**src/rtl/imem_line_responder_pkg.sv**
```systemverilog
// Shared types and constants for the imem line responder.
// The line buffer's tag/HIT path is built only with IMEM_LINE_BUF_EN defined.
package imem_resp_pkg;

    localparam int unsigned LINE_BEATS_DEF = 4;
    localparam int unsigned BEAT_W_DEF     = 64;
    localparam int unsigned LINE_BYTES     = LINE_BEATS_DEF * BEAT_W_DEF / 8;
    localparam int unsigned OFFSET_W       = $clog2(LINE_BYTES);

    typedef logic [LINE_BEATS_DEF-1:0][BEAT_W_DEF-1:0] line_t;

    typedef enum logic [2:0] {
        ST_IDLE = 3'd0,
        ST_HIT  = 3'd1,
        ST_REQ  = 3'd2,
        ST_FILL = 3'd3,
        ST_RESP = 3'd4
    } state_t;

    // Byte-offset width of a line for a given beat count and beat width.
    function automatic int unsigned off_w(input int unsigned beats, input int unsigned beat_w);
        return $clog2(beats * beat_w / 8);
    endfunction

endpackage

```
**src/rtl/imem_line_responder_if.sv**
```systemverilog
// Fetch-side imem request bus plus backing-memory burst port.
// slave = the responder, master = fetch unit / bmem side.
interface imem_line_responder_if #(
    parameter int unsigned BEAT_W = 64
) ();
    logic [31:0]       imem_addr;
    logic [3:0]        imem_rmask;
    logic              imem_rqst;
    logic              imem_flush;
    logic              imem_ready;
    logic              imem_resp;
    logic [31:0]       imem_rdata;
    logic [31:0]       bmem_addr;
    logic              bmem_read;
    logic              bmem_ready;
    logic [BEAT_W-1:0] bmem_rdata;
    logic              bmem_rvalid;

    modport slave (
        input  imem_addr, imem_rmask, imem_rqst, imem_flush,
        output imem_ready, imem_resp, imem_rdata,
        output bmem_addr, bmem_read,
        input  bmem_ready, bmem_rdata, bmem_rvalid
    );

    modport master (
        output imem_addr, imem_rmask, imem_rqst, imem_flush,
        input  imem_ready, imem_resp, imem_rdata,
        input  bmem_addr, bmem_read,
        output bmem_ready, bmem_rdata, bmem_rvalid
    );
endinterface

```
**src/rtl/imem_line_buf.sv**
```systemverilog
// Single cache-line store: beat write port, 32-bit word read mux, and
// (with IMEM_LINE_BUF_EN) the tag/valid pair used for hit detection.
module imem_line_buf
    import imem_resp_pkg::*;
#(
    parameter int unsigned LINE_BEATS = 4,
    parameter int unsigned BEAT_W     = 64
) (
    input  logic                                               clk,
    input  logic                                               rst_n,
    input  logic                                               wr_en_i,
    input  logic [$clog2(LINE_BEATS)-1:0]                      wr_idx_i,
    input  logic [BEAT_W-1:0]                                  wr_data_i,
`ifdef IMEM_LINE_BUF_EN
    input  logic                                               install_i,
    input  logic [31:off_w(LINE_BEATS, BEAT_W)]                install_tag_i,
    input  logic [31:off_w(LINE_BEATS, BEAT_W)]                lookup_tag_i,
`endif
    input  logic [off_w(LINE_BEATS, BEAT_W)-1:2]               rd_word_i,
    output logic                                               hit_o,
    output logic [31:0]                                        rd_data_o
);

    localparam int unsigned OFF_W = off_w(LINE_BEATS, BEAT_W);

    logic [LINE_BEATS-1:0][BEAT_W-1:0] line_q;
    logic [LINE_BEATS*BEAT_W-1:0]      line_flat;

    always_ff @(posedge clk or negedge rst_n) begin
        if (!rst_n) begin
            line_q <= '0;
        end else if (wr_en_i) begin
            line_q[wr_idx_i] <= wr_data_i;
        end
    end

    assign line_flat = line_q;
    assign rd_data_o = line_flat[32*rd_word_i +: 32];

`ifdef IMEM_LINE_BUF_EN
    logic             valid_q;
    logic [31:OFF_W]  tag_q;

    always_ff @(posedge clk or negedge rst_n) begin
        if (!rst_n) begin
            valid_q <= 1'b0;
            tag_q   <= '0;
        end else if (install_i) begin
            valid_q <= 1'b1;
            tag_q   <= install_tag_i;
        end
    end

    assign hit_o = valid_q && (tag_q == lookup_tag_i);
`else
    // Without the buffer feature the line only carries the pending response.
    assign hit_o = 1'b0;
`endif

endmodule

```
**src/rtl/imem_line_responder.sv**
```systemverilog
// Instruction-memory responder: serves word reads from one buffered line,
// refilling it with a bmem burst on a miss. Tag reuse needs IMEM_LINE_BUF_EN.
module imem_line_responder
    import imem_resp_pkg::*;
#(
    parameter int unsigned LINE_BEATS = 4,
    parameter int unsigned BEAT_W     = 64
) (
    input  logic                  clk,
    input  logic                  rst_n,
    imem_line_responder_if.slave  bus
);

    localparam int unsigned OFF_W = off_w(LINE_BEATS, BEAT_W);
    localparam int unsigned CNT_W = $clog2(LINE_BEATS);
    localparam logic [CNT_W-1:0] LAST_BEAT = CNT_W'(LINE_BEATS - 1);

    state_t             state_q, state_d;
    logic [31:2]        addr_q, addr_d;
    logic [31:0]        bmem_addr_q, bmem_addr_d;
    logic [CNT_W-1:0]   cnt_q, cnt_d;
    logic               drop_q, drop_d;
    logic [31:0]        rdata_q, rdata_d;

    logic               accept;
    logic               hit;
    logic               beat_we;
    logic               resp;
    logic [31:0]        word;
`ifdef IMEM_LINE_BUF_EN
    logic               install;
`endif

    imem_line_buf #(
        .LINE_BEATS (LINE_BEATS),
        .BEAT_W     (BEAT_W)
    ) u_buf (
        .clk           (clk),
        .rst_n         (rst_n),
        .wr_en_i       (beat_we),
        .wr_idx_i      (cnt_q),
        .wr_data_i     (bus.bmem_rdata),
`ifdef IMEM_LINE_BUF_EN
        .install_i     (install),
        .install_tag_i (addr_q[31:OFF_W]),
        .lookup_tag_i  (bus.imem_addr[31:OFF_W]),
`endif
        .rd_word_i     (addr_q[OFF_W-1:2]),
        .hit_o         (hit),
        .rd_data_o     (word)
    );

    assign accept = bus.imem_rqst && (|bus.imem_rmask) && !bus.imem_flush;

    always_comb begin
        state_d     = state_q;
        addr_d      = addr_q;
        bmem_addr_d = bmem_addr_q;
        cnt_d       = cnt_q;
        drop_d      = drop_q;
        rdata_d     = rdata_q;
        beat_we     = 1'b0;
        resp        = 1'b0;
`ifdef IMEM_LINE_BUF_EN
        install     = 1'b0;
`endif
        case (state_q)
            ST_IDLE: begin
                if (accept) begin
                    addr_d = bus.imem_addr[31:2];
                    if (hit) begin
                        state_d = ST_HIT;
                    end else begin
                        bmem_addr_d = {bus.imem_addr[31:OFF_W], {OFF_W{1'b0}}};
                        state_d     = ST_REQ;
                    end
                end
            end
            ST_HIT: begin
                // A flush here both suppresses and consumes the drop, so the flag never leaks.
                resp    = !bus.imem_flush;
                drop_d  = 1'b0;
                state_d = ST_IDLE;
            end
            ST_REQ: begin
                if (bus.imem_flush) drop_d = 1'b1;
                if (bus.bmem_ready) begin
                    cnt_d   = '0;
                    state_d = ST_FILL;
                end
            end
            ST_FILL: begin
                if (bus.imem_flush) drop_d = 1'b1;
                if (bus.bmem_rvalid) begin
                    beat_we = 1'b1;
                    if (cnt_q == LAST_BEAT) begin
`ifdef IMEM_LINE_BUF_EN
                        install = 1'b1;
`endif
                        state_d = ST_RESP;
                    end else begin
                        cnt_d = cnt_q + CNT_W'(1);
                    end
                end
            end
            ST_RESP: begin
                resp    = !drop_q && !bus.imem_flush;
                drop_d  = 1'b0;
                state_d = ST_IDLE;
            end
            default: state_d = ST_IDLE;
        endcase
        if (resp) rdata_d = word;
    end

    always_ff @(posedge clk or negedge rst_n) begin
        if (!rst_n) begin
            state_q     <= ST_IDLE;
            addr_q      <= '0;
            bmem_addr_q <= '0;
            cnt_q       <= '0;
            drop_q      <= 1'b0;
            rdata_q     <= '0;
        end else begin
            state_q     <= state_d;
            addr_q      <= addr_d;
            bmem_addr_q <= bmem_addr_d;
            cnt_q       <= cnt_d;
            drop_q      <= drop_d;
            rdata_q     <= rdata_d;
        end
    end

    assign bus.imem_ready = (state_q == ST_IDLE);
    assign bus.imem_resp  = resp;
    assign bus.imem_rdata = resp ? word : rdata_q;
    assign bus.bmem_read  = (state_q == ST_REQ);
    assign bus.bmem_addr  = bmem_addr_q;

endmodule

```
**src/flat_wrapper.sv**
```systemverilog
// flat-port wrapper written by rule: the top's interface ports become plain ports
module imem_line_responder_flat import imem_resp_pkg::*;
#(
    parameter int unsigned LINE_BEATS = 4,
    parameter int unsigned BEAT_W     = 64
)
  (clk, rst_n, bus_imem_addr, bus_imem_rmask, bus_imem_rqst, bus_imem_flush, bus_imem_ready, bus_imem_resp, bus_imem_rdata, bus_bmem_addr, bus_bmem_read, bus_bmem_ready, bus_bmem_rdata, bus_bmem_rvalid);
  imem_line_responder_if #(.BEAT_W(BEAT_W)) bus_i ();
  input  logic clk;
  input  logic rst_n;
  input wire logic [$bits(bus_i.imem_addr)-1:0] bus_imem_addr;
  input wire logic [$bits(bus_i.imem_rmask)-1:0] bus_imem_rmask;
  input wire logic [$bits(bus_i.imem_rqst)-1:0] bus_imem_rqst;
  input wire logic [$bits(bus_i.imem_flush)-1:0] bus_imem_flush;
  output wire logic [$bits(bus_i.imem_ready)-1:0] bus_imem_ready;
  output wire logic [$bits(bus_i.imem_resp)-1:0] bus_imem_resp;
  output wire logic [$bits(bus_i.imem_rdata)-1:0] bus_imem_rdata;
  output wire logic [$bits(bus_i.bmem_addr)-1:0] bus_bmem_addr;
  output wire logic [$bits(bus_i.bmem_read)-1:0] bus_bmem_read;
  input wire logic [$bits(bus_i.bmem_ready)-1:0] bus_bmem_ready;
  input wire logic [$bits(bus_i.bmem_rdata)-1:0] bus_bmem_rdata;
  input wire logic [$bits(bus_i.bmem_rvalid)-1:0] bus_bmem_rvalid;
  assign bus_i.imem_addr = bus_imem_addr;
  assign bus_i.imem_rmask = bus_imem_rmask;
  assign bus_i.imem_rqst = bus_imem_rqst;
  assign bus_i.imem_flush = bus_imem_flush;
  assign bus_imem_ready = bus_i.imem_ready;
  assign bus_imem_resp = bus_i.imem_resp;
  assign bus_imem_rdata = bus_i.imem_rdata;
  assign bus_bmem_addr = bus_i.bmem_addr;
  assign bus_bmem_read = bus_i.bmem_read;
  assign bus_i.bmem_ready = bus_bmem_ready;
  assign bus_i.bmem_rdata = bus_bmem_rdata;
  assign bus_i.bmem_rvalid = bus_bmem_rvalid;
  imem_line_responder #(.LINE_BEATS(LINE_BEATS), .BEAT_W(BEAT_W)) u_core (.clk(clk), .rst_n(rst_n), .bus(bus_i));
endmodule
```
**config.mk**
```make
export PLATFORM = asap7
export DESIGN_NAME = imem_line_responder_flat
export DESIGN_NICKNAME = d
export VERILOG_FILES = /design/src/rtl/imem_line_responder_pkg.sv /design/src/rtl/imem_line_responder_if.sv /design/src/rtl/imem_line_buf.sv /design/src/rtl/imem_line_responder.sv /design/src/flat_wrapper.sv
export SDC_FILE = /design/constraint.sdc
export NUM_CORES = 1
export LEC_CHECK = 0
export ABC_AREA = 1
export ABC_CLOCK_PERIOD_IN_PS = 325
export CAP_MARGIN = 25
export CORE_AREA = 1 1 19.9 27.6
export CORNER = BC
export CTS_CLUSTER_SIZE = 24
export DETAILED_ROUTE_END_ITERATION = 12
export DIE_AREA = 0 0 20.9 28.6
export DONT_BUFFER_PORTS = 1
export GPL_TIMING_DRIVEN = 0
export PLACE_DENSITY = 0.76
export SYNTH_ARGS = -nofsm -noshare
export SYNTH_HDL_FRONTEND = slang
export SYNTH_SLANG_ARGS = --single-unit
```
**constraint.sdc**
```tcl
# times in ps, capacitances in fF
create_clock -name clk -period 325 [get_ports clk]
set_clock_uncertainty 20 [all_clocks]
set_input_delay 65 -clock clk [delete_from_list [all_inputs] [get_ports clk]]
set_output_delay 65 -clock clk [all_outputs]
set_load 1 [all_outputs]
```
# Word level (Yosys, flattened, before mapping)
# Index checks and enable logic that the tools add are counted.
# classes
n_eq_ne	11
mux	18
magnitude_cmp	2
n_addsub	1
reduce_logical	16
shift	1
# ops
operator	count
256-bit bitwise mux	1
256-bit by 9-bit variable part select with 32-bit output	1
64-bit demux with 2-bit select	1
64-bit two-way mux	1
32-bit two-way mux	1
3-bit two-way mux	4
3-bit one-hot mux with 3 select lines	1
2-bit by 1-bit inequality test with 1-bit output, second input constant	4
4-bit AND reduction	2
3-bit by 2-bit equality test with 1-bit output, second input constant	2
2-bit two-way mux	3
1-bit logical AND	4
2-bit inequality test, second input constant	2
1-bit one-hot mux with 2 select lines	2
2-bit one-hot mux with 2 select lines	1
2-bit AND reduction	2
2-bit nonzero test	2
2-bit OR reduction	2
4-bit OR reduction	1
3-bit by 1-bit equality test with 1-bit output, second input constant	1
3-bit equality test, second input constant	1
3-bit logical NOT	1
2-bit by 3-bit < comparator with 1-bit output, second input constant	1
1-bit two-way mux	3
4 further kinds	5
# totals
in_bits	106
wordCells	59
output_inout_bits	67
register_bits	324

# Logic depth before layout (Yosys ltp)
# Gate-level depths: netlist of run 1.
# logic_depth
word_depth	5
mapped_depth	10
mapped_depth_nobuf	7

# Cells and area by module
# From an unflattened synthesis of run 1, not the netlist that was laid out.
# hier_totals
hier_cells	1925
hier_area_um2	274.498
# by_module_without_submodules
mod	cells_each	instances	area_each_um2	seq_area_each_um2
imem_line_buf	1559	1	217.869	97.044
imem_line_responder	366	1	56.629	25.777

# Worst setup path after synthesis of run 1
# OpenSTA, ideal clock, no wires.
# synth_timing
path_kind	reg2out
from	register u_core.addr_q[2] in the netlist's numbering
to	output bus_imem_rdata[10]
arrival_ps	168.8
slack_ps	71.2
path_stages_with_launch	10
n_path_buf	3
t_required_ps	240.0
cell_sequence	DFFASRHQNx1 > BUFx3 > INVx2 > BUFx3 > BUFx2 > AOI21x1 > AOI21x1 > NAND2x1 > NAND2x1 > OAI21x1
# synth_via
elab_chain_len	2
# synth_rtl
element	line_no	text
start: declaration	imem_line_responder.sv:19	logic [31:2] addr_q, addr_d;
start signal: assignment	imem_line_responder.sv:126	addr_q <= addr_d;
256-bit by 9-bit variable part select with 32-bit output	imem_line_buf.sv:38	assign rd_data_o = line_flat[32*rd_word_i +: 32];
32-bit two-way mux	--	
end: declaration	flat_wrapper.sv:17	output wire logic [$bits(bus_i.imem_rdata)-1:0] bus_imem_rdata;
# Every way passes these cells.

# Final worst setup path of run 1
# layout_timing
from	register u_core.addr_q[3] in the netlist's numbering
to	output bus_imem_rdata[7]
# The elaborated chain is that of the path after synthesis.

==> results of run 1 <==
==> state kept, by name, indices dropped and copies added (netlist names) <==
name / cells
u_core.addr_q: 3
u_core.bus.bmem_addr: 27
u_core.cnt_q: 2
u_core.drop_q: 1
u_core.rdata_q: 32
u_core.state_q: 3
u_core.u_buf.line_flat: 256
==> worst max-delay path, cell delays in order (launching register included) <==
cell	delay, ps
DFFASRHQNx1	55
BUFx4f	26
BUFx3	26
AOI21x1	17
AOI21x1	10
NAND2x1	16
NAND2x2	8
OAI21x1	12
==> logic make-up after synthesis <==
| logic type | after synthesis | synth area share [%] |
|---|---|---|
| AOI/OAI and AO/OA | 679 | 26.9 |
| and+or+nand+nor | 452 | 17.5 |
| buffers and inverters | 434 | 10.0 |
| DFF | 324 | 45.5 |
| other | 2 | 0.0324 |
==> area by class of cell <==
cell class              count  area (sq um)
plain buffers             135          15.2
clock buffers              25          6.31
clock inverters             3         0.700
fillers                  2485           178
inverters                 298          13.2
multi-input cells        1131           121
flip-flops and latches    324           123
well taps                 196          5.72
tie cells                 329          14.4
repair buffers            275          21.8
==> metal layers <==
metal	global-route usage, %	part of all wire, %	vias up
M7	0	0	-
M6	0	0.059	0
M5	2.48	2.7	6
M4	2.18	11	147
M3	31.6	55	1391
M2	28.5	31	10658
M1	-	-	6847
==> cells in the mapped netlist (all sizes together) <==
cell	n	share of area, %
DFFASRHQN	324	46
AO21	161	5.2
NOR2	44	1.5
INV	298	4.9
OAI21	323	14
TIEHI	1	0.016
NAND2	396	15
NAND3	4	0.24
BUF	136	5.2
NOR3	3	0.18
TIELO	1	0.016
AOI21	67	2.9
AND3	2	0.11
AND2	2	0.065
OR3	1	0.032
OA21	127	4.8
AO32	1	0.043
==> cells in the final DEF, fill, tap and decap left out, types with 2 or more instances in the layout <==
cell type,Yosys,final
BUFx6f,5,22
AOI21x1,67,67
TIELOx1,1,5
INVx1,294,292
BUFx4f,13,18
OAI21x1,323,323
TIEHIx1,1,324
OA21x2,127,127
INVx2,3,4
NAND2x2,118,136
BUFx16f,0,18
BUFx12f,15,17
BUFx2,81,313
AO21x1,161,161
AND2x2,2,2
NAND3x1,4,4
NOR2x2,2,2
BUFx8,0,8
NOR2x1,42,42
DFFASRHQNx1,324,324
BUFx3,22,38
NAND2x1,278,260
NOR3x1,3,3
==> timing repair <==
item / CTS / global route
hold buffers: 237 / 14
pin swaps: 12 / 3
cloned: 3 / 0
endpoints found under the hold margin: 543 / 43
setup buffers: 17 / 1
endpoints found under the setup margin: 33 / 32
==> how the worst max path moves through the flow <==
stage / start / to / slack, ps
6_report: u_core.addr_q[3] / bus_imem_rdata[7] / -11
5_1_grt: u_core.addr_q[2] / bus_imem_rdata[2] / -18
4_1_cts: u_core.state_q[0] / bus_imem_rdata[8] / -10
3_5_place_dp: u_core.addr_q[2] / bus_imem_rdata[8] / 39
3_3_place_gp: u_core.addr_q[2] / bus_imem_rdata[9] / 41
2_1_floorplan: u_core.addr_q[2] / bus_imem_rdata[10] / 71
==> metrics by stage <==
stage	instance area (sq um)	setup WS (ps)	hold WS, ps	total power [mW]	std cells
5_1_grt	321	-18.2	0.0821	8.61	2716
3_5_place_dp	290	38.8	25.1	6.97	2414
4_1_cts	319	-9.63	0.0408	8.33	2698
2_1_floorplan	284	71.2	23.4	6.45	2218
6_report	321	-10.7	0.601	8.37	2716
3_3_place_gp	290	40.9	25.1	6.91	2414
==> where the power goes <==
part	leakage, nW	switching, mW	internal (mW)
Clock	6.66	0.541	0.553
Sequential	36.7	0.343	2.42
Combinational	123	2.68	1.84
Total	167	3.57	4.81
==> metrics.md, run 1 <==
| Metric | Value |
|---|---|
| Num CTS Buffers | `18` |
| CTS H-Tree Depth | `1` |
| Root Driver | `BUFx8` |
| Hold wc startpoint | `bus_bmem_rdata[32]` |
| Nets | `between 2,000 and 3,000` |
| RSZ-0062 raised after global routing | `true` |
| Failing checks | `negative setup slack` |
| Post-Syn Area | `approximately 270 sq um` |
| M4 routed WL | `approximately 750 microns` |
| # DRC | `0` |
| Die Y-Extent | `28.6 microns` |
| Hold-critical path depth | `4` |
| Synthesized area per cell | `between 0.1 and 0.15 sq um` |
| Row cnt | `98` |
| Post-layout minimum cycle time | `between 300 and 400 ps` |
| Chip width | `roughly 21 microns` |
| CTS Sinks | `~320` |
| M2 Wirelength | `~2100 microns` |
| Number of global-route vias before repair | `17,653` |
| Core box area | `499 sq um` |
| Post-layout util | `between 60% and 70%` |
| Leak | `roughly 170 nW` |
| Die area | `roughly 600 sq um` |
| Starting Density | `a little over half` |
| R2r setup slk | `approximately 68 ps` |
| Final worst setup slack | `-10.7 ps` |
| Crit-path max FO | `10` |
| Final period util | `103%` |
| First-pass GRT wire length | `between 9000 and 10,000 microns` |
| Seq/Total Area, Yosys | `about 46%` |
| Overall routing resource usage | `a little over an eighth` |
| Max Fclk | `2980 MHz` |
| Crit end category | `output port` |
| Relative slew slack | `39.6%` |
| Cells after synthesis | `1,891` |
| Status | `complete, but fails checks` |
| Post-DP HPWL | `between 4000 and 5000 microns` |
| Fin. Hold Viols | `0` |
| Routed M3 length | `3740 microns` |
| GP Congestion | `0.606` |
| Slew Viols, Final | `0` |
| Worst-margin pin slew | `between 150 and 200 ps` |
| Reg2reg path depth | `11` |
| Worst IR drop on VDD | `8.70 mV` |
| DRT iter0 DRCs | `roughly 350` |
| Yosys reg bits | `324` |
| Grt ovf | `0` |
| Final Setup Violations | `32` |
| Clk Latency, worst-skew pair | `71 ps` |
| Reg-to-Reg Start | `u_core.state_q[2]` |
| Vias per cell | `between 7 and 8` |
| Layout area overhead | `18.9%` |
| # diodes | `0` |
| CTS tree | `built` |
| Reg-to-Reg End | `u_core.u_buf.line_flat[164]` |
| Pin count of the biggest net entering global routing | `~250` |
| WS Path Type | `register to output port` |
| Per-cell routed wire length | `between 2 and 2.5 microns` |
| Routed WL | `6740 microns` |
| Synth unique cells | `26` |
| Critical Path AT | `about 250 ps` |
| Worst hold path class | `primary input to register` |
| Post-route ant nets | `0` |
| Buffer depth of the longest clock path | `3` |
| PwrDens | `about 26,000 mW/mm^2` |
| WP data required | `approximately 240 ps` |
| TritonRoute pass-1 iters | `4` |
| PortBufs | `0` |
| Ports | `173` |
| Setup TNS | `-241 ps` |
| Crit path launch type | `register` |
| Synth warn | `1` |
| Max Cap Viol | `0` |
| Clock-pin slew on the worst setup and hold paths | `18 ps` |
| Total number of vias | `around 19,000` |
| End of the worst hold path | `u_core.u_buf.line_flat[224]` |
| Layout cell share with drive strength beyond 1 | `28.3%` |
No activity file was read; power rests on OpenSTA's default activity.
==> inputs of run 2 (changes only) <==
- CORE_AREA: 1 1 19.9 27.6 -> 1 1 23.1 32.1
- DIE_AREA: 0 0 20.9 28.6 -> 0 0 24.1 33.1
- PLACE_DENSITY: 0.76 -> 0.6
==> metrics.md, run 2 (same netlist as run 1, synthesis figures left out) <==
| Metric | Value |
|---|---|
| Status | `complete, but fails checks (unchanged)` |
| Failing checks | `negative setup slack (unchanged)` |
| # DRC | `0 (unchanged)` |
| Layout cell share with drive strength beyond 1 | `28.7% (was 28.3%)` |
| Slew Viols, Final | `0 (unchanged)` |
| Die area | `798 sq um (was 598 sq um)` |
| Row cnt | `114 (was 98)` |
| Layout area overhead | `20.5% (was 18.9%)` |
| Vias per cell | `6.87 (was 7.01)` |
| Fillcell total | `3,545 (was 2,485)` |
| Final worst setup slack | `-5.66 ps (was -10.7 ps)` |
| Worst-margin pin slew | `295 ps (was 193 ps)` |
| Per-cell routed wire length | `2.59 microns (was 2.48 microns)` |
| RSZ-0062 raised after global routing | `true (unchanged)` |
| Relative slew slack | `7.84% (was 39.6%)` |
| Core box area | `678 sq um (was 499 sq um)` |
| CP Buf/Inv Count | `2 (unchanged)` |
| Clock-pin slew on the worst setup and hold paths | `17 ps (was 18 ps)` |
| CTS tree | `built (unchanged)` |
| CTS Sinks | `324 (unchanged)` |
| Overall routing resource usage | `10.7% (was 13.4%)` |
| Post-layout minimum cycle time | `331 ps (was 336 ps)` |
| Cell family with the largest share of critical-path delay | `simple AND/OR/NAND/NOR gates (was flip-flops)` |
| Routed WL | `7180 microns (was 6740 microns)` |
| DRT iter0 DRCs | `286 (was 351)` |
| Clk Latency, worst-skew pair | `70 ps (was 71 ps)` |
| Max reg flops | `256 (unchanged)` |
| Post-DP HPWL | `5000 microns (was 4580 microns)` |
| Crit end category | `output port (unchanged)` |
| # diodes | `0 (unchanged)` |
| Grt ovf | `0 (unchanged)` |
| Most common cell after layout, fill and taps aside | `BUFx2` |
| Hold wc startpoint | `bus_bmem_rdata[56] (was bus_bmem_rdata[32])` |
| Final period util | `102% (was 103%)` |
| Critical Path AT | `246 ps (was 251 ps)` |
| Buffer depth of the longest clock path | `3 (unchanged)` |
| Max Cap Viol | `0 (unchanged)` |
| Fin. Hold Viols | `0 (unchanged)` |
| Worst path cell trace | `BUFx6f, NAND2x2, OAI21x1, NAND2x2, NOR2x2, BUFx6f, NAND2x1, OAI21x1 (was BUFx4f, BUFx3, AOI21x1, AOI21x1, NAND2x1, NAND2x2, OAI21x1)` |
| Worst IR drop on VDD | `11.5 mV (was 8.70 mV)` |
| Ports | `173 (unchanged)` |
| Crit-path max FO | `10 (unchanged)` |
| Nets | `2,644 (was 2,618)` |
| Leak | `169 nW (was 167 nW)` |
| Total number of vias | `19,059 (was 19,049)` |
| CP max stage delay | `43 ps (was 55 ps)` |
| Starting Density | `39.8% (was 54.1%)` |
| Post-route ant nets | `0 (unchanged)` |
| WS Path Type | `register to output port (unchanged)` |
| PwrDens | `26,300 mW/mm^2 (was 26,100 mW/mm^2)` |
| Post-layout util | `47.9% (was 64.4%)` |
| R2r setup slk | `61 ps (was 68 ps)` |
| Max Fclk | `3020 MHz (was 2980 MHz)` |
| Reg-to-Reg Start | `u_core.state_q[2] (unchanged)` |
| Root Driver | `BUFx8 (unchanged)` |
| Final Setup Violations | `25 (was 32)` |
| Commonest non-fill, non-tap cells in the layout | `BUFx2 (329), DFFASRHQNx1 (324), TIEHIx1 (324), OAI21x1 (323), INVx1 (292) (was DFFASRHQNx1 (324), TIEHIx1 (324), OAI21x1 (323), BUFx2 (313), INVx1 (292))` |
| Setup WS pre-CTS | `30.0 ps (was 38.8 ps)` |
| Chip width | `24.1 microns (was 20.9 microns)` |
| Worst hold path class | `primary input to register (unchanged)` |
| PortBufs | `0 (unchanged)` |
| TritonRoute pass-1 iters | `4 (unchanged)` |
| Worst hold slack | `1.97 ps (was 0.601 ps)` |
| Setup TNS | `-50.9 ps (was -241 ps)` |
| First-pass GRT wire length | `10,600 microns (was 9970 microns)` |
| Num CTS Buffers | `18 (unchanged)` |
| Die Y-Extent | `33.1 microns (was 28.6 microns)` |
| GP Congestion | `0.572 (was 0.606)` |
| Total chip power | `8.55 mW (was 8.37 mW)` |
| Pin count of the biggest net entering global routing | `204 (was 254)` |
| Crit path launch type | `register (unchanged)` |
| CTS H-Tree Depth | `1 (unchanged)` |
| WP data required | `240 ps (about the same)` |
| Number of global-route vias before repair | `17,627 (was 17,653)` |
| Worst setup path start | `u_core.state_q[2] (was u_core.addr_q[3])` |
| CP max-delay cell | `DFFASRHQNx1 (unchanged)` |
## run 2: cell count changes in the layout (fill, tap and decap cells not counted), moves of 2 or more
cell     change
BUFx24       +2
NAND2x2      -8
BUFx16f      -2
BUFx8        -3
NAND2x1      +8
BUFx4f       +3
BUFx12f     +10
BUFx2       +16
BUFx3        +3
## run 2: stage by stage
stage	instances	cell area, sq um
3_5_place_dp	2447	291
2_1_floorplan	2218	284
3_3_place_gp	2446	291
5_1_grt	2776	325
6_report	2776	325
4_1_cts	2769	323
## run 2: final cells by class
class / instances / area [sq um] / share of cell area, %
Tap cell: 228 / 6.65 / 2.05
Clock inverter: 3 / 0.292 / 0.0897
Timing Repair Buffer: 300 / 23.4 / 7.19
Buffer: 136 / 17.4 / 5.35
Sequential cell: 324 / 123 / 37.8
Tie cell: 329 / 14.4 / 4.43
Multi-Input combinational cell: 1131 / 120 / 37.0
Clock buffer: 27 / 6.50 / 2.00
Inverter: 298 / 13.2 / 4.06
## run 2: path summary, 6_finish.rpt
check                                              endpoint  cells past startpoint
max in group asynchronous                 u_core.rdata_q[2]                      4
worst min register to register           u_core.rdata_q[30]                      3
worst min-delay path            u_core.u_buf.line_flat[120]                      4
worst max-delay path                     bus_imem_rdata[10]                      8
min in group asynchronous          u_core.bus.bmem_addr[23]                      3
worst max register to register  u_core.u_buf.line_flat[160]                     12
## run 2: timing repair
action / CTS / global route
pin swaps: 15 / 50
cloned: 2 / 3
endpoints found under the setup margin: 33 / 32
setup buffers: 16 / 2
hold buffers: 274 / 1
hold endpoints to repair: 411 / 1
## run 2: power breakdown
group	total, mW	internal [mW]	switching (mW)
sequential	2.76	2.42	0.339
combinational	4.70	1.98	2.72
clock	1.10	0.556	0.540
total	8.55	4.95	3.60
## run 2: worst reg2reg max path, stage by stage, from the launching register on
cell	delay [ps]
DFFASRHQNx1	43
BUFx6f	18
BUFx3	16
INVx3	6
NOR2x2	9
AND3x4	22
BUFx12f	17
NAND2x2	15
BUFx12f	19
BUFx12f	21
NAND2x2	23
OAI21x1	6
BUFx2	14
## run 2: metal layers
layer,vias up,track usage [%],wire length [microns]
M1,6901,-,-
M2,10962,23.5,2510
M3,1054,24.1,3890
M4,142,2.24,605
M5,0,1.96,182
M6,0,0,0
M7,-,0,0
==> inputs of run 3 (changes only) <==
- ABC_AREA: 1 -> unset
- CORE_AREA: 1 1 23.1 32.1 -> 1 1 21.4 29.7
- DIE_AREA: 0 0 24.1 33.1 -> 0 0 22.4 30.7
==> metrics.md, run 3 <==
| Metric | Value |
|---|---|
| Count leader, synth | `DFFASRHQNx1 (unchanged)` |
| Post-layout util | `49.1% (was 47.9%)` |
| Core box area | `583 sq um (was 678 sq um)` |
| WP data required | `240 ps (about the same)` |
| Row cnt | `106 (was 114)` |
| Synthesized area per cell | `0.146 sq um (was 0.143 sq um)` |
| Setup WS pre-CTS | `27.1 ps (was 30.0 ps)` |
| Ports | `173 (unchanged)` |
| GP Congestion | `0.576 (was 0.572)` |
| Post-synth top area share | `53.5% (was 45.5%)` |
| Critical Path AT | `257 ps (was 246 ps)` |
| Final worst setup slack | `-17.0 ps (was -5.66 ps)` |
| # DRC | `0 (unchanged)` |
| Reg2reg path depth | `9 (was 12)` |
| Ys async rst share | `100% (unchanged)` |
| Post-route ant nets | `0 (unchanged)` |
| TritonRoute pass-1 iters | `4 (unchanged)` |
| Commonest cells in the synthesized netlist | `DFFASRHQNx1 (324), AO21x1 (244), NAND2x1 (199) (was DFFASRHQNx1 (324), OAI21x1 (323), INVx1 (294))` |
| Post-DP HPWL | `4200 microns (was 5000 microns)` |
| Layout area overhead | `24.6% (was 20.5%)` |
| Max Cap Viol | `0 (unchanged)` |
| Number of global-route vias before repair | `15,793 (was 17,627)` |
| Top_reg_cell synth | `DFFASRHQNx1 (unchanged)` |
| Slew Viols, Final | `126 (was 0)` |
| Cell taking the most area after synthesis | `DFFASRHQNx1 (unchanged)` |
| Pin count of the biggest net entering global routing | `189 (was 204)` |
| Final Setup Violations | `32 (was 25)` |
| Root Driver | `BUFx8 (unchanged)` |
| Combinational power share | `47.1% (was 54.9%)` |
| PwrDens | `27,900 mW/mm^2 (was 26,300 mW/mm^2)` |
| M3 GRT Util | `25.0% (was 24.1%)` |
| Failing checks | `max-slew violations, negative setup slack (was negative setup slack)` |
| Die area | `688 sq um (was 798 sq um)` |
| Routed WL | `6470 microns (was 7180 microns)` |
| Int Power | `5.23 mW (was 4.95 mW)` |
| Most common cell after layout, fill and taps aside | `BUFx2 (unchanged)` |
| Clock-pin slew on the worst setup and hold paths | `14 ps (was 17 ps)` |
| Starting Density | `39.4% (was 39.8%)` |
| CTS Sinks | `324 (unchanged)` |
| Crit-path max FO | `10 (unchanged)` |
| Vias per cell | `7.09 (was 6.87)` |
| Synth unique cells | `26 (unchanged)` |
| Cells after synthesis | `1,571 (was 1,891)` |
| DRT iter0 DRCs | `376 (was 286)` |
| Fin. Hold Viols | `0 (unchanged)` |
| Clk Latency, worst-skew pair | `68 ps (was 70 ps)` |
| Chip width | `22.4 microns (was 24.1 microns)` |
| Commonest non-fill, non-tap cells in the layout | `BUFx2 (340), DFFASRHQNx1 (324), TIEHIx1 (324), AO21x1 (242), NAND2x1 (197) (was BUFx2 (329), DFFASRHQNx1 (324), TIEHIx1 (324), OAI21x1 (323), INVx1 (292))` |
| Crit path launch type | `register (unchanged)` |
| Leak | `146 nW (was 169 nW)` |
| Worst hold path class | `primary input to asynchronous set/reset pin (was primary input to register)` |
| Net switching power | `2.77 mW (was 3.60 mW)` |
| Post-layout minimum cycle time | `342 ps (was 331 ps)` |
| Worst IR drop on VDD | `8.37 mV (was 11.5 mV)` |
| Overall routing resource usage | `11.1% (was 10.7%)` |
| Ranking of synthesized cells by area | `DFFASRHQNx1 (53%), AO21x1 (9.3%), NAND2x1 (7.6%), NOR2x1 (7.2%), OA211x2 (6.7%) (was DFFASRHQNx1 (46%), OAI21x1 (14%), NAND2x1 (9.0%), NAND2x2 (6.4%), AO21x1 (5.2%))` |
| Synth warn | `1 (unchanged)` |
| Post-route insts no fill | `2,451 (was 2,776)` |
| Clock Power Share | `13.8% (was 12.8%)` |
| CTS H-Tree Depth | `1 (unchanged)` |
| Final period util | `105% (was 102%)` |
| Worst-margin pin slew | `394 ps (was 295 ps)` |
| Num CTS Buffers | `18 (unchanged)` |
| WS Path Type | `register to output port (unchanged)` |
| Seq/Total Area, Yosys | `53.5% (was 45.5%)` |
| Post-Syn Area | `230 sq um (was 270 sq um)` |
| Die Y-Extent | `30.7 microns (was 33.1 microns)` |
| Max reg flops | `256 (unchanged)` |
| Total number of vias | `17,383 (was 19,059)` |
| Per-cell routed wire length | `2.64 microns (was 2.59 microns)` |
| GRT M4 Usage | `2.32% (was 2.24%)` |
| RSZ-0062 raised after global routing | `true (unchanged)` |
| Placed cells | `2,110 (was 2,447)` |
| Total chip power | `7.99 mW (was 8.55 mW)` |
| Yosys reg bits | `324 (unchanged)` |
| Grt ovf | `0 (unchanged)` |
| Sw Share | `34.6% (was 42.1%)` |
| Global route hottest layer | `M3 (unchanged)` |
| Crit end category | `output port (unchanged)` |
| Buffer depth of the longest clock path | `3 (unchanged)` |
| Max Fclk | `2920 MHz (was 3020 MHz)` |
| Status | `complete, but fails checks (unchanged)` |
| # diodes | `0 (unchanged)` |
| Grt M2 use | `24.3% (was 23.5%)` |
| PortBufs | `0 (unchanged)` |
| Nets | `2,336 (was 2,644)` |
| First-pass GRT wire length | `9400 microns (was 10,600 microns)` |
| CTS tree | `built (unchanged)` |
| Relative slew slack | `-23.0% (was 7.84%)` |
| Layout cell share with drive strength beyond 1 | `32.3% (was 28.7%)` |
| Sequential share of power | `39.0% (was 32.2%)` |
## run 3: changes by cell type after synthesis, sizes merged, moves of 35 or more
cell / before / now
OAI21: 323 / 0
OA21: 127 / 69
INV: 298 / 166
OA211: 0 / 131
AND3: 2 / 39
NAND2: 396 / 199
NOR2: 44 / 189
AO21: 161 / 252
AOI21: 67 / 2
AND2: 2 / 37
## run 3: path summary, 6_finish.rpt
kind | start | to | slack [ps]
min in group clk | bus_bmem_rdata[4] | u_core.u_buf.line_flat[4] | 4
max in group asynchronous | rst_n | u_core.addr_q[4] | 170
min | rst_n | u_core.u_buf.line_flat[22] | 2
max reg2reg | u_core.state_q[0] | u_core.u_buf.line_flat[86] | 60
max | u_core.addr_q[2] | bus_imem_rdata[6] | -17
min reg2reg | u_core.cnt_q[1] | u_core.cnt_q[1] | 28
## run 3: layer usage
metal | wire (microns) | share of wire [%]
M4 | 604 | 9.3
M6 | 1 | 0.015
M3 | 3440 | 53
M5 | 161 | 2.5
M2 | 2260 | 35
M7 | 6 | 0.093
## run 3: per-stage QoR
step	hold slack, ps	setup TNS, ps	area, sq um
3_5_place_dp	27.5	0	250
5_1_grt	0.600	-691	286
3_3_place_gp	27.5	0	250
6_report	1.94	-431	286
4_1_cts	0.547	-527	284
2_1_floorplan	24.7	0	244
## run 3: cell type report
type	count	area, sq um
plain buffers	119	13.2
clock buffers	25	6.52
clock inverters	4	0.554
fillers	3052	296
inverters	166	7.35
multi-input cells	959	90.3
flip-flops and latches	324	123
well taps	212	6.18
tie cells	329	14.4
repair buffers	313	24.9
## run 3: cell families (layout without fill, tap and decap cells)
logic type	after synthesis	in the layout	synth area share (%)
simple gates	502	502	19.3
compound gates	457	457	19.7
flops	324	324	53.5
buf+inv	286	627	7.47
other cells	2	329	0.0381
## run 3: worst max-delay path, cell delays in order (launching register included)
cell         delay (ps)
DFFASRHQNx1          43
BUFx6f               17
BUFx12f              18
BUFx6f               17
NAND2x1               7
OA211x2              28
OR4x1                28
AO21x1               20
## run 3: what timing repair did
action,CTS,global route
pin swaps,6,7
setup buffers,7,7
endpoints found under the hold margin,479,2
setup endpoints to repair,33,33
gates cloned,3,4
hold buffers,289,1
## run 3: power by group through the flow
stage               Combinational, mW  Sequential, mW  Clock [mW]
detailed placement               3.06            3.15           0
finish                           3.77            3.12        1.11
CTS                              3.69            3.11        1.12
floorplan                        2.66            3.09           0
global route                     3.91            3.16        1.15
global placement                 3.04            3.14           0
